--- src/rtl/write_arbiter.sv ---
// Write-path arbiter: round-robin AW across masters, W bursts held to AW grant
// order by an order FIFO, round-robin B across slaves.
module write_arbiter #(
  parameter int          M               = 2,
  parameter int          S               = 2,
  parameter int          ADDR_WIDTH      = 32,
  parameter int          MAX_OUTSTANDING = 2,
  parameter int unsigned SLICE_SIZE      = 32'h00010000,
  localparam int MW = $clog2(M),
  localparam int SW = $clog2(S),
  localparam int CW = $clog2(MAX_OUTSTANDING + 1)
) (
  input  logic                    clk,
  input  logic                    clr,
  input  logic [M-1:0]            AW_request_f,
  input  logic [M*ADDR_WIDTH-1:0] AW_addr_f,
  output logic [M-1:0]            AW_grant_f,
  output logic [M*SW-1:0]         AW_sel_f,
  input  logic [M-1:0]            W_request_f,
  input  logic [M-1:0]            W_last_f,
  output logic [M-1:0]            W_grant_f,
  output logic [M*SW-1:0]         W_sel_f,
  input  logic [S-1:0]            B_request_f,
  input  logic [S*MW-1:0]         B_id_f,
  output logic [S-1:0]            B_grant_f,
  output logic [S*MW-1:0]         B_sel_f
);
  localparam int SH = $clog2(SLICE_SIZE);
  localparam int D  = M * MAX_OUTSTANDING;
  localparam int PW = (D > 1) ? $clog2(D) : 1;
  localparam int LW = $clog2(D + 1);

  typedef enum logic {AW_IDLE, AW_ALLOW} aw_st_e;
  typedef enum logic {B_IDLE, B_ALLOW} b_st_e;
  typedef struct packed {
    logic [MW-1:0] mst;
    logic [SW-1:0] slv;
  } ord_t;

  logic [M-1:0][SW-1:0] aw_sel;
  logic [S-1:0][MW-1:0] b_id;
  logic                 unused_addr;

  for (genvar m = 0; m < M; m++) begin : g_dec
    assign aw_sel[m] = AW_addr_f[m*ADDR_WIDTH+SH +: SW];
  end
  assign AW_sel_f    = aw_sel;
  assign b_id        = B_id_f;
  assign B_sel_f     = B_id_f;
  assign unused_addr = ^AW_addr_f;

  // order FIFO: one {master, slave} entry per granted AW, popped by W_last
  ord_t          mem_q [D];
  logic [PW-1:0] wr_q, rd_q;
  logic [LW-1:0] lvl_q;
  ord_t          head;
  logic          full, empty, push, pop;

  aw_st_e        aw_st_q, aw_st_d;
  logic [MW-1:0] aw_ptr_q, aw_ptr_d, aw_nxt;
  logic [M-1:0]  aw_grant;
  b_st_e         b_st_q, b_st_d;
  logic [SW-1:0] b_ptr_q, b_ptr_d, b_nxt;
  logic [S-1:0]  b_grant;
  logic [M-1:0]  b_dec;
  logic [CW-1:0] cnt_q [M];
  logic [CW-1:0] cnt_d [M];

  assign head  = mem_q[rd_q];
  assign full  = (lvl_q == LW'(D));
  assign empty = (lvl_q == '0);
  assign push  = (aw_st_q == AW_ALLOW);
  assign pop   = !empty && W_request_f[head.mst] && W_last_f[head.mst];

  always_ff @(posedge clk)
    if (push) mem_q[wr_q] <= '{mst: aw_ptr_q, slv: aw_sel[aw_ptr_q]};

  always_ff @(posedge clk or negedge clr)
    if (!clr) begin
      wr_q  <= '0;
      rd_q  <= '0;
      lvl_q <= '0;
    end else begin
      if (push) wr_q <= (wr_q == PW'(D-1)) ? '0 : wr_q + 1'b1;
      if (pop)  rd_q <= (rd_q == PW'(D-1)) ? '0 : rd_q + 1'b1;
      if (push && !pop)      lvl_q <= lvl_q + 1'b1;
      else if (pop && !push) lvl_q <= lvl_q - 1'b1;
    end

  // W is purely combinational off the FIFO head
  always_comb begin
    W_grant_f = '0;
    W_sel_f   = '0;
    for (int m = 0; m < M; m++) begin
      if (!empty && head.mst == MW'(m)) begin
        W_grant_f[m]          = W_request_f[m];
        W_sel_f[m*SW +: SW]   = head.slv;
      end
    end
  end

  assign aw_nxt = (aw_ptr_q == MW'(M-1)) ? '0 : aw_ptr_q + 1'b1;
  assign b_nxt  = (b_ptr_q == SW'(S-1)) ? '0 : b_ptr_q + 1'b1;

  always_comb begin
    aw_st_d  = aw_st_q;
    aw_ptr_d = aw_ptr_q;
    aw_grant = '0;
    case (aw_st_q)
      AW_IDLE:
        if (AW_request_f[aw_ptr_q] && !full && cnt_q[aw_ptr_q] < CW'(MAX_OUTSTANDING))
          aw_st_d = AW_ALLOW;
        else
          aw_ptr_d = aw_nxt;
      AW_ALLOW: begin
        aw_grant[aw_ptr_q] = 1'b1;
        aw_ptr_d           = aw_nxt;
        aw_st_d            = AW_IDLE;
      end
      default: aw_st_d = AW_IDLE;
    endcase
  end

  always_comb begin
    b_st_d  = b_st_q;
    b_ptr_d = b_ptr_q;
    b_grant = '0;
    b_dec   = '0;
    case (b_st_q)
      B_IDLE:
        if (B_request_f[b_ptr_q] && cnt_q[b_id[b_ptr_q]] != '0)
          b_st_d = B_ALLOW;
        else
          b_ptr_d = b_nxt;
      B_ALLOW: begin
        b_grant[b_ptr_q]     = 1'b1;
        b_dec[b_id[b_ptr_q]] = 1'b1;
        b_ptr_d              = b_nxt;
        b_st_d               = B_IDLE;
      end
      default: b_st_d = B_IDLE;
    endcase
  end

  // an AW grant and a B return for the same master cancel out
  always_comb begin
    for (int m = 0; m < M; m++) begin
      cnt_d[m] = cnt_q[m];
      if (aw_grant[m] && !b_dec[m])      cnt_d[m] = cnt_q[m] + 1'b1;
      else if (b_dec[m] && !aw_grant[m]) cnt_d[m] = cnt_q[m] - 1'b1;
    end
  end

  always_ff @(posedge clk or negedge clr)
    if (!clr) begin
      aw_st_q  <= AW_IDLE;
      aw_ptr_q <= '0;
      b_st_q   <= B_IDLE;
      b_ptr_q  <= '0;
      for (int m = 0; m < M; m++) cnt_q[m] <= '0;
    end else begin
      aw_st_q  <= aw_st_d;
      aw_ptr_q <= aw_ptr_d;
      b_st_q   <= b_st_d;
      b_ptr_q  <= b_ptr_d;
      for (int m = 0; m < M; m++) cnt_q[m] <= cnt_d[m];
    end

  assign AW_grant_f = aw_grant;
  assign B_grant_f  = b_grant;

endmodule

--- config.mk ---
export PLATFORM = ihp-sg13g2
export DESIGN_NAME = write_arbiter
export DESIGN_NICKNAME = d
export VERILOG_FILES = /design/src/rtl/write_arbiter.sv
export SDC_FILE = /design/constraint.sdc
export NUM_CORES = 1
export LEC_CHECK = 0
export BUFFER_PORTS_ARGS = -buffer_cell sg13g2_buf_1
export CAP_MARGIN = 25
export CORE_UTILIZATION = 44
export DETAILED_ROUTE_END_ITERATION = 16
export MAX_ROUTING_LAYER = Metal4
export PLACE_DENSITY = 0.81
export SYNTH_ARGS = -nofsm -noshare
export SYNTH_HDL_FRONTEND = slang
export SYNTH_SLANG_ARGS = --single-unit
--- constraint.sdc ---
create_clock -name clk -period 1.2 [get_ports clk]
set_input_delay 0.06 -clock clk [delete_from_list [all_inputs] [get_ports clk]]
set_output_delay 0.06 -clock clk [all_outputs]
set_load 0.02 [all_outputs]
==> results of run 1 <==
-- routing by layer --
metal   share of wire, %  up-vias
Metal1                 -      483
Metal3                40       27
Metal5                 0        -
Metal4               3.1        0
Metal2                57      400
-- state kept, by name, summed over array words and instances (netlist names) --
signal,flops
cnt_q,4
wr_q,2
aw_st_q,1
aw_ptr_q,1
b_st_q,1
lvl_q,3
mem_q,8
rd_q,2
b_ptr_q,1
-- cells in the mapped netlist --
library cell	instances	share of area, %
a21oi_1	3	1.2
a221oi_1	2	1.3
a22oi_1	1	0.49
and2_1	5	2.0
and3_1	2	1.1
buf_1	6	2.0
buf_4	1	0.66
dfrbpq_1	23	51
inv_1	8	2.0
mux2_1	13	11
mux4_1	2	3.4
nand2_1	7	2.3
nand2b_1	1	0.41
nand3_1	2	0.82
nand3b_1	2	1.1
nor2_1	9	2.9
nor2b_1	3	1.2
nor3_1	7	2.9
nor4_1	1	0.49
o21ai_1	3	1.2
or2_1	2	0.82
or2_2	1	0.49
tiehi	1	0.33
xnor2_1	12	7.9
xor2_1	2	1.3
-- repair_timing --
item	4_1_cts	5_1_grt
hold buffers	0	0
gates resized for setup	0	2
setup endpoints to repair	0	2
-- metrics by stage --
| step | hold slack, ns | setup slack, ns | cells |
|---|---|---|---|
| 3_3_place_gp | 0.279 | 0.141 | 149 |
| 4_1_cts | 0.0777 | 0.0627 | 155 |
| 2_1_floorplan | 0.157 | 0.0906 | 126 |
| 6_report | 0.0797 | 0.110 | 155 |
| 5_1_grt | 0.0696 | 0.0183 | 155 |
| 3_5_place_dp | 0.281 | 0.0842 | 149 |
-- cells by family after synthesis --
| kind of cell | after synthesis | share of synthesized area [%] |
|---|---|---|
| flip-flops | 23 | 50.9 |
| AO/OA/AOI/OAI | 9 | 4.26 |
| AND/OR/NAND/NOR | 42 | 16.7 |
| other | 1 | 0.328 |
| XOR/XNOR | 14 | 9.17 |
| buffers and inverters | 15 | 4.59 |
| multiplexers | 15 | 14.1 |
-- worst max-delay path by stage --
stage / slack (ns) / cells past startpoint / end / start
floorplan: 0.09 / 5 / lvl_q[1] / rd_q[0]
global placement: 0.14 / 4 / lvl_q[1] / rd_q[0]
detailed placement: 0.08 / 4 / lvl_q[2] / rd_q[0]
CTS: 0.06 / 4 / lvl_q[2] / rd_q[0]
global route: 0.02 / 4 / W_grant_f[0] / rd_q[0]
finish: 0.11 / 4 / W_sel_f[0] / rd_q[0]
-- power groups by stage --
stage | Sequential (W) | Clock [W] | Combinational (W)
floorplan | 0.00172 | 0 | 0.000868
global placement | 0.00178 | 0 | 0.00100
detailed placement | 0.00181 | 0 | 0.00107
CTS | 0.00179 | 0.000329 | 0.00107
global route | 0.00182 | 0.000363 | 0.00120
finish | 0.00179 | 0.000318 | 0.00107
-- cell type report --
type | count | area, µm²
clock buffers | 5 | 72.6
tie cells | 8 | 58.1
inverters | 8 | 43.5
repair buffers | 30 | 221
flip-flops and latches | 23 | 1130
clock inverters | 1 | 5.44
fillers | 280 | 2290
multi-input cells | 80 | 982
-- worst max-delay path: stages (launching register included) --
cell and delay (ns):
dfrbpq_1 0.22, mux4_1 0.26, buf_1 0.10, nor3_1 0.12, buf_1 0.15
==> flow_summary.toml, run 1 <==
[status]
status = "completed"

[finish]
fin_area_um2 = 2510
syn2layout_area_growth_pct = 13.3
layout_common_cells = "28 x buf_1, 23 x dfrbpq_1, 12 x mux2_1, 12 x xnor2_1"
n_antenna_cell = 0
final_common_cell = "buf_1"
drive_gt1_share_pct = 5.81
final_core_util_pct = 52.3
fin_nets = 232

[clock_network]
cts_buffers = 5
cts_tree = "built"
clock_path_buffers = 2
clock_latency_ns = 0.19
cts.sinks = 23
post-cts-setup-buffers = 0
clk_pin_slew_ns = 0.04
htreeDepth = 2
cts-root-buf = "buf_4"

[power]
switching_share_pct = 28.1
p_int_w = 0.00229
p_leak_nw = 153
p_comb_share_pct = 33.7
p_total_w = 0.00318
power_switching_w = 0.000892
pwr-share-seq_pct = 56.2
power_density_nw_per_um2 = 1270
p_clk_share_pct = 10.0
peakVddDrop_mv = 4.97

[timing]
clock.fmax_ghz = 0.918
worst_slew_pin_slew_ns = 0.243
drv_fanout = 0
slew_headroom_pct = 90.3
maxSlewViolCount = 0
setup_viol = 0
tns_ns = 0
period_needed_ns = 1.09
worst_clock_skew_ns = 0.00454
hold_viol = 0
rsz0062_at_grt = "false"
finalCritPeriodShare_pct = 90.8

[worst_hold_path]
min_from = "B_request_f[1]"
hold_depth = 3
worstHoldPathType = "input port to flop"
holdPathEnd = "b_st_q"

[floorplan]
ioPinCount = 88
fp.dieW_um = 106
taps = 0
die_area_um2 = 11200
core_um2 = 4800
dieHeight_um = 106
start_util_pct = 46.1
rows = 18

[global_routing]
grt_most_used_layer = "Metal2"
grt_util_metal3_pct = 7.06
antenna_found_initial = 0
grt_usage_pct = 7.37
grt_use_metal2_pct = 15.0
grt_pass1_wl_mm = 6.26
grt_max_degree = 9
grt_pass1_vias = 956
grt_overflow = 0
use_metal4_pct = 0.175

[setup_path]
rr_endpoint = "lvl_q[2]"
start_kind = "flop"
rrSetupSlack_ns = 0.13
cp.required_ns = 1.14
cp-end-kind = "output port"
r2r_start = "rd_q[0]"
critPathArrivalTime_ns = 1.03
worstSetupPathType = "flop to output port"
worstPathMaxFanout = 4
ff2ff_path_depth = 4

[placed_design]
dp_hpwl_mm = 3.13
placed_cell_area_um2 = 2430
numPortBuffers = 25
gp_congestion = 0.651

[synthesis]
synthDistinctLibCells = 25
syn-instance-count = 119
seq_area_frac_synth_pct = 50.9
yosys_warnings = 1
synth_area_um2 = 2220
synth_seq_cells = 23
avgSynthCellArea_um2 = 18.6

[drt]
vias = 910
ant_nets = 0
drt_iter0_markers = 98
wl_metal3_mm = 1.53
drc = 0
drt_wl_total_mm = 3.80
drt-pass1-iter-count = 4
metal2Wirelength_mm = 2.16
wl_per_cell_um = 24.5
wl_metal4_um = 118
vias_per_cell = 5.87

[flow_run]
max_cap_violations = 0
No activity file was read; power rests on OpenSTA's default activity.
==> inputs of run 2 (changes only) <==
--- a/config.mk
+++ b/config.mk
@@ -6,7 +6,7 @@
 export NUM_CORES = 1
 export LEC_CHECK = 0
 export BUFFER_PORTS_ARGS = -buffer_cell sg13g2_buf_1
-export CAP_MARGIN = 25
+export CORE_ASPECT_RATIO = 0.8
 export CORE_UTILIZATION = 44
 export DETAILED_ROUTE_END_ITERATION = 16
 export MAX_ROUTING_LAYER = Metal4
==> constraint.sdc (replaced) <==
create_clock -name clk -period 1.2 [get_ports clk]
set_input_delay 0 -clock clk [delete_from_list [all_inputs] [get_ports clk]]
set_output_delay 0 -clock clk [all_outputs]
set_load 0.02 [all_outputs]
==> flow_summary.toml, run 2 (same netlist as run 1, synthesis figures left out) <==
[floorplan]
rows = 16
die_area_um2 = 11300
dieHeight_um = 98.5
ioPinCount = 88
core_um2 = 4760
fp.dieW_um = 114
start_util_pct = 46.5
taps = 0

[timing]
slew_headroom_pct = 89.9
finalCritPeriodShare_pct = 93.7
hold_viol = 0
tns_ns = 0
period_needed_ns = 1.12
rsz0062_at_grt = "false"
maxSlewViolCount = 0
clock.fmax_ghz = 0.889
worst_clock_skew_ns = 0.00313
drv_fanout = 0
worst_slew_pin_slew_ns = 0.254
setup_viol = 0

[global_routing]
grt_pass1_wl_mm = 5.98
grt_usage_pct = 6.83
grt_pass1_vias = 967
antenna_found_initial = 0
grt_max_degree = 9
grt_overflow = 0

[setup_path]
crit_family = "simple AND/OR/NAND/NOR gates"
critPathSlowestCell = "dfrbpq_1"
path_cells = "mux2_1, and2_1, nor4_1, xnor2_1"
worstSetupPathType = "flop to flop"
critPathMaxStageDelay_ns = 0.25
cp-end-kind = "flop"
cp.required_ns = 1.25
path_buf_inv = 0
start_kind = "flop"
worstPathMaxFanout = 6
critPathArrivalTime_ns = 1.17

[finish]
drive_gt1_share_pct = 3.85
syn2layout_area_growth_pct = 13.3
final_common_cell = "buf_1"
top_regs = "mem_q x8, cnt_q x4, lvl_q x3"
largest_reg_flops = 8
layout_common_cells = "31 x buf_1, 23 x dfrbpq_1, 13 x mux2_1"
nFillCells = 257
fin_area_um2 = 2510
fin_nets = 233
final_core_util_pct = 52.7
regMostFlops = "mem_q"
n_antenna_cell = 0

[clock_network]
clock_path_buffers = 2
clk_pin_slew_ns = 0.04
cts-root-buf = "buf_4"
cts_resized = 0
cts_buffers = 5
cts.sinks = 23
cts_tree = "built"
htreeDepth = 2
clock_latency_ns = 0.19
holdBufCountCts = 0
post-cts-setup-buffers = 0

[drt]
drc = 0
wl_per_cell_um = 23.4
drt_iter0_markers = 71
vias_per_cell = 5.81
drt-pass1-iter-count = 4
ant_nets = 0
vias = 907
drt_wl_total_mm = 3.66

[power]
p_total_w = 0.00316
power_density_nw_per_um2 = 1260
p_leak_nw = 155
peakVddDrop_mv = 13.7

[placed_design]
dp_hpwl_mm = 3.05
gp_congestion = 0.554
placed_cell_area_um2 = 2430
numPortBuffers = 25

[worst_hold_path]
worstHoldPathType = "input port to flop"

[status]
status = "completed"

[flow_run]
max_cap_violations = 0
[run 2: changes by cell type in the layout (fill, tap and decap cells not counted), sizes merged]
cell  delta
buf      +1
[run 2: final cells by class]
type / count / area [µm²] / share of cell area (%)
clock inverters: 1 / 5.44 / 0.217
repair buffers: 31 / 225 / 8.96
inverters: 8 / 43.5 / 1.73
multi-input cells: 80 / 980 / 39.0
tie cells: 8 / 58.1 / 2.31
flip-flops and latches: 23 / 1130 / 44.9
clock buffers: 5 / 72.6 / 2.89
[run 2: routing by layer]
metal,vias to the layer above,GRT usage (%),wire (µm),share of wire [%]
Metal5,-,-,0,0
Metal4,0,0,45,1.2
Metal3,10,6.66,1430,39
Metal2,414,13.9,2180,60
Metal1,483,-,-,-
[run 2: final timing paths]
path	from	endpoint	slack (ns)	depth (start not counted)
max in group asynchronous	clr	b_st_q	0.87	2
min	AW_request_f[1]	aw_st_q	0.04	3
max	b_ptr_q	b_ptr_q	0.08	4
max reg2reg	b_ptr_q	b_ptr_q	0.08	4
min reg2reg	cnt_q[3]	cnt_q[3]	0.30	1
min in group asynchronous	clr	wr_q[0]	0.09	1
[run 2: where the power goes]
| group | internal (W) | switching (W) | total [W] |
|---|---|---|---|
| Clock | 0.000156 | 0.000156 | 0.000312 |
| Sequential | 0.00157 | 0.000220 | 0.00179 |
| Combinational | 0.000559 | 0.000503 | 0.00106 |
[run 2: worst min-delay path, stage by stage]
cell      delay (ns)
buf_1           0.05
nand3b_1        0.04
a221oi_1        0.10
[run 2: per-stage QoR]
stage	std cells	setup slack, ns	hold WS [ns]
floorplan	126	0.0906	0.0909
global placement	150	0.135	0.169
detailed placement	150	0.0842	0.171
CTS	156	0.0679	0.0377
global route	156	0.00268	0.0466
finish	156	0.0755	0.0445
==> inputs of run 3 (changes only) <==
==> constraint.sdc (replaced) <==
create_clock -name clk -period 1.2 [get_ports clk]
set_input_delay 0.12 -clock clk [delete_from_list [all_inputs] [get_ports clk]]
set_output_delay 0.12 -clock clk [all_outputs]
set_load 0.02 [all_outputs]
==> flow_summary.toml, run 3 (same netlist as run 1, synthesis figures left out) <==
[finish]
syn2layout_area_growth_pct = 14.0
fin_area_um2 = 2530
fin_nets = 233
layout_common_cells = "28 x buf_1, 23 x dfrbpq_1, 12 x mux2_1, 12 x xnor2_1"
nFillCells = 255
regMostFlops = "mem_q"
drive_gt1_share_pct = 7.05
final_common_cell = "buf_1"
top_regs = "mem_q x8, cnt_q x4, lvl_q x3"
n_antenna_cell = 0
largest_reg_flops = 8

[worst_hold_path]
worstHoldPathType = "input port to flop"
holdPathEnd = "aw_st_q"
hold_depth = 3
min_from = "AW_request_f[1]"

[setup_path]
worstPathMaxFanout = 6
critPathSlowestCell = "dfrbpq_1"
cp-end-kind = "flop"
cp.required_ns = 1.25
worstSetupPathType = "flop to flop"
start_kind = "flop"
r2r_start = "b_ptr_q"
critPathArrivalTime_ns = 1.17
rr_endpoint = "b_ptr_q"
rrSetupSlack_ns = 0.08
ff2ff_path_depth = 4
critPathMaxStageDelay_ns = 0.25
path_cells = "mux2_1, and2_1, nor4_1, xnor2_1"

[timing]
rsz0062_at_grt = "false"
tns_ns = 0
clock.fmax_ghz = 0.889
maxSlewViolCount = 0
worst_clock_skew_ns = 0.00335
setup_viol = 0
worst_slew_pin_slew_ns = 0.256
drv_fanout = 0
slew_headroom_pct = 89.8
hold_viol = 0
period_needed_ns = 1.12
finalCritPeriodShare_pct = 93.7

[floorplan]
dieHeight_um = 98.5
die_area_um2 = 11300
core_um2 = 4760
taps = 0
rows = 16
ioPinCount = 88
start_util_pct = 46.5
fp.dieW_um = 114

[clock_network]
htreeDepth = 2
cts_tree = "built"
cts_buffers = 5
holdBufCountCts = 0
clock_latency_ns = 0.19
cts-root-buf = "buf_4"
clk_pin_slew_ns = 0.04
clock_path_buffers = 2
post-cts-setup-buffers = 0
cts.sinks = 23
cts_resized = 0

[placed_design]
placed_cell_area_um2 = 2430
numPortBuffers = 25
dp_hpwl_mm = 3.05
gp_congestion = 0.554

[drt]
ant_nets = 0
drt_wl_total_mm = 3.67
vias_per_cell = 5.85
drt-pass1-iter-count = 4
drt_iter0_markers = 67
drc = 0
wl_per_cell_um = 23.5
vias = 913

[global_routing]
grt_overflow = 0
grt_max_degree = 9
grt_pass1_wl_mm = 5.98
grt_usage_pct = 6.83
antenna_found_initial = 0
grt_pass1_vias = 967

[power]
peakVddDrop_mv = 13.7
power_density_nw_per_um2 = 1260
p_leak_nw = 154

[status]
status = "completed"

[flow_run]
max_cap_violations = 0
## run 3: metal layers
metal   routed length [µm]  vias to the layer above  global-route usage (%)
Metal3                1440                       10                    6.66
Metal5                   0                        -                       -
Metal4                  44                        0                       0
Metal1                   -                      483                       -
Metal2                2190                      420                    13.9
## run 3: area by class of cell
| type | instances | area [µm²] | share of cell area [%] |
|---|---|---|---|
| repair buffers | 31 | 230 | 9.12 |
| flip-flops and latches | 23 | 1130 | 44.6 |
| inverters | 8 | 43.5 | 1.72 |
| tie cells | 8 | 58.1 | 2.30 |
| clock inverters | 1 | 5.44 | 0.216 |
| multi-input cells | 80 | 989 | 39.2 |
| clock buffers | 5 | 72.6 | 2.87 |
## run 3: worst max-delay path, delay by kind of cell, from the launching register on
family / cells / cell delay [ns]
and+or+nand+nor: 2 / 0.35
DFF: 1 / 0.25
xor gates and xnor gates: 1 / 0.15
muxes: 1 / 0.25
## run 3: power by group
group / switching [W] / internal, W
clock network: 0.000157 / 0.000156
logic: 0.000516 / 0.000579
registers: 0.000220 / 0.00157
## run 3: worst max-delay path by stage
stage / start / endpoint / slack (ns) / cells past startpoint
after floorplan: rd_q[0] / lvl_q[1] / 0.09 / 5
after global placement: rd_q[0] / lvl_q[1] / 0.13 / 4
after detailed placement: b_ptr_q / b_ptr_q / 0.08 / 4
after CTS: rd_q[0] / W_sel_f[0] / 0.05 / 4
after global routing: rd_q[0] / W_grant_f[0] / 0.01 / 4
final: b_ptr_q / b_ptr_q / 0.08 / 4
## run 3: through the flow
| stage | hold WS [ns] | instances | util (%) | total power, W | worst slack, ns |
|---|---|---|---|---|---|
| finish | 0.165 | 156 | 53.0 | 0.00319 | 0.0755 |
| global route | 0.167 | 156 | 53.0 | 0.00339 | 0.0132 |
| CTS | 0.158 | 156 | 52.7 | 0.00318 | 0.0520 |
| detailed placement | 0.293 | 150 | 51.1 | 0.00287 | 0.0842 |
| global placement | 0.281 | 150 | 51.1 | 0.00279 | 0.135 |
| floorplan | 0.217 | 126 | - | 0.00259 | 0.0906 |
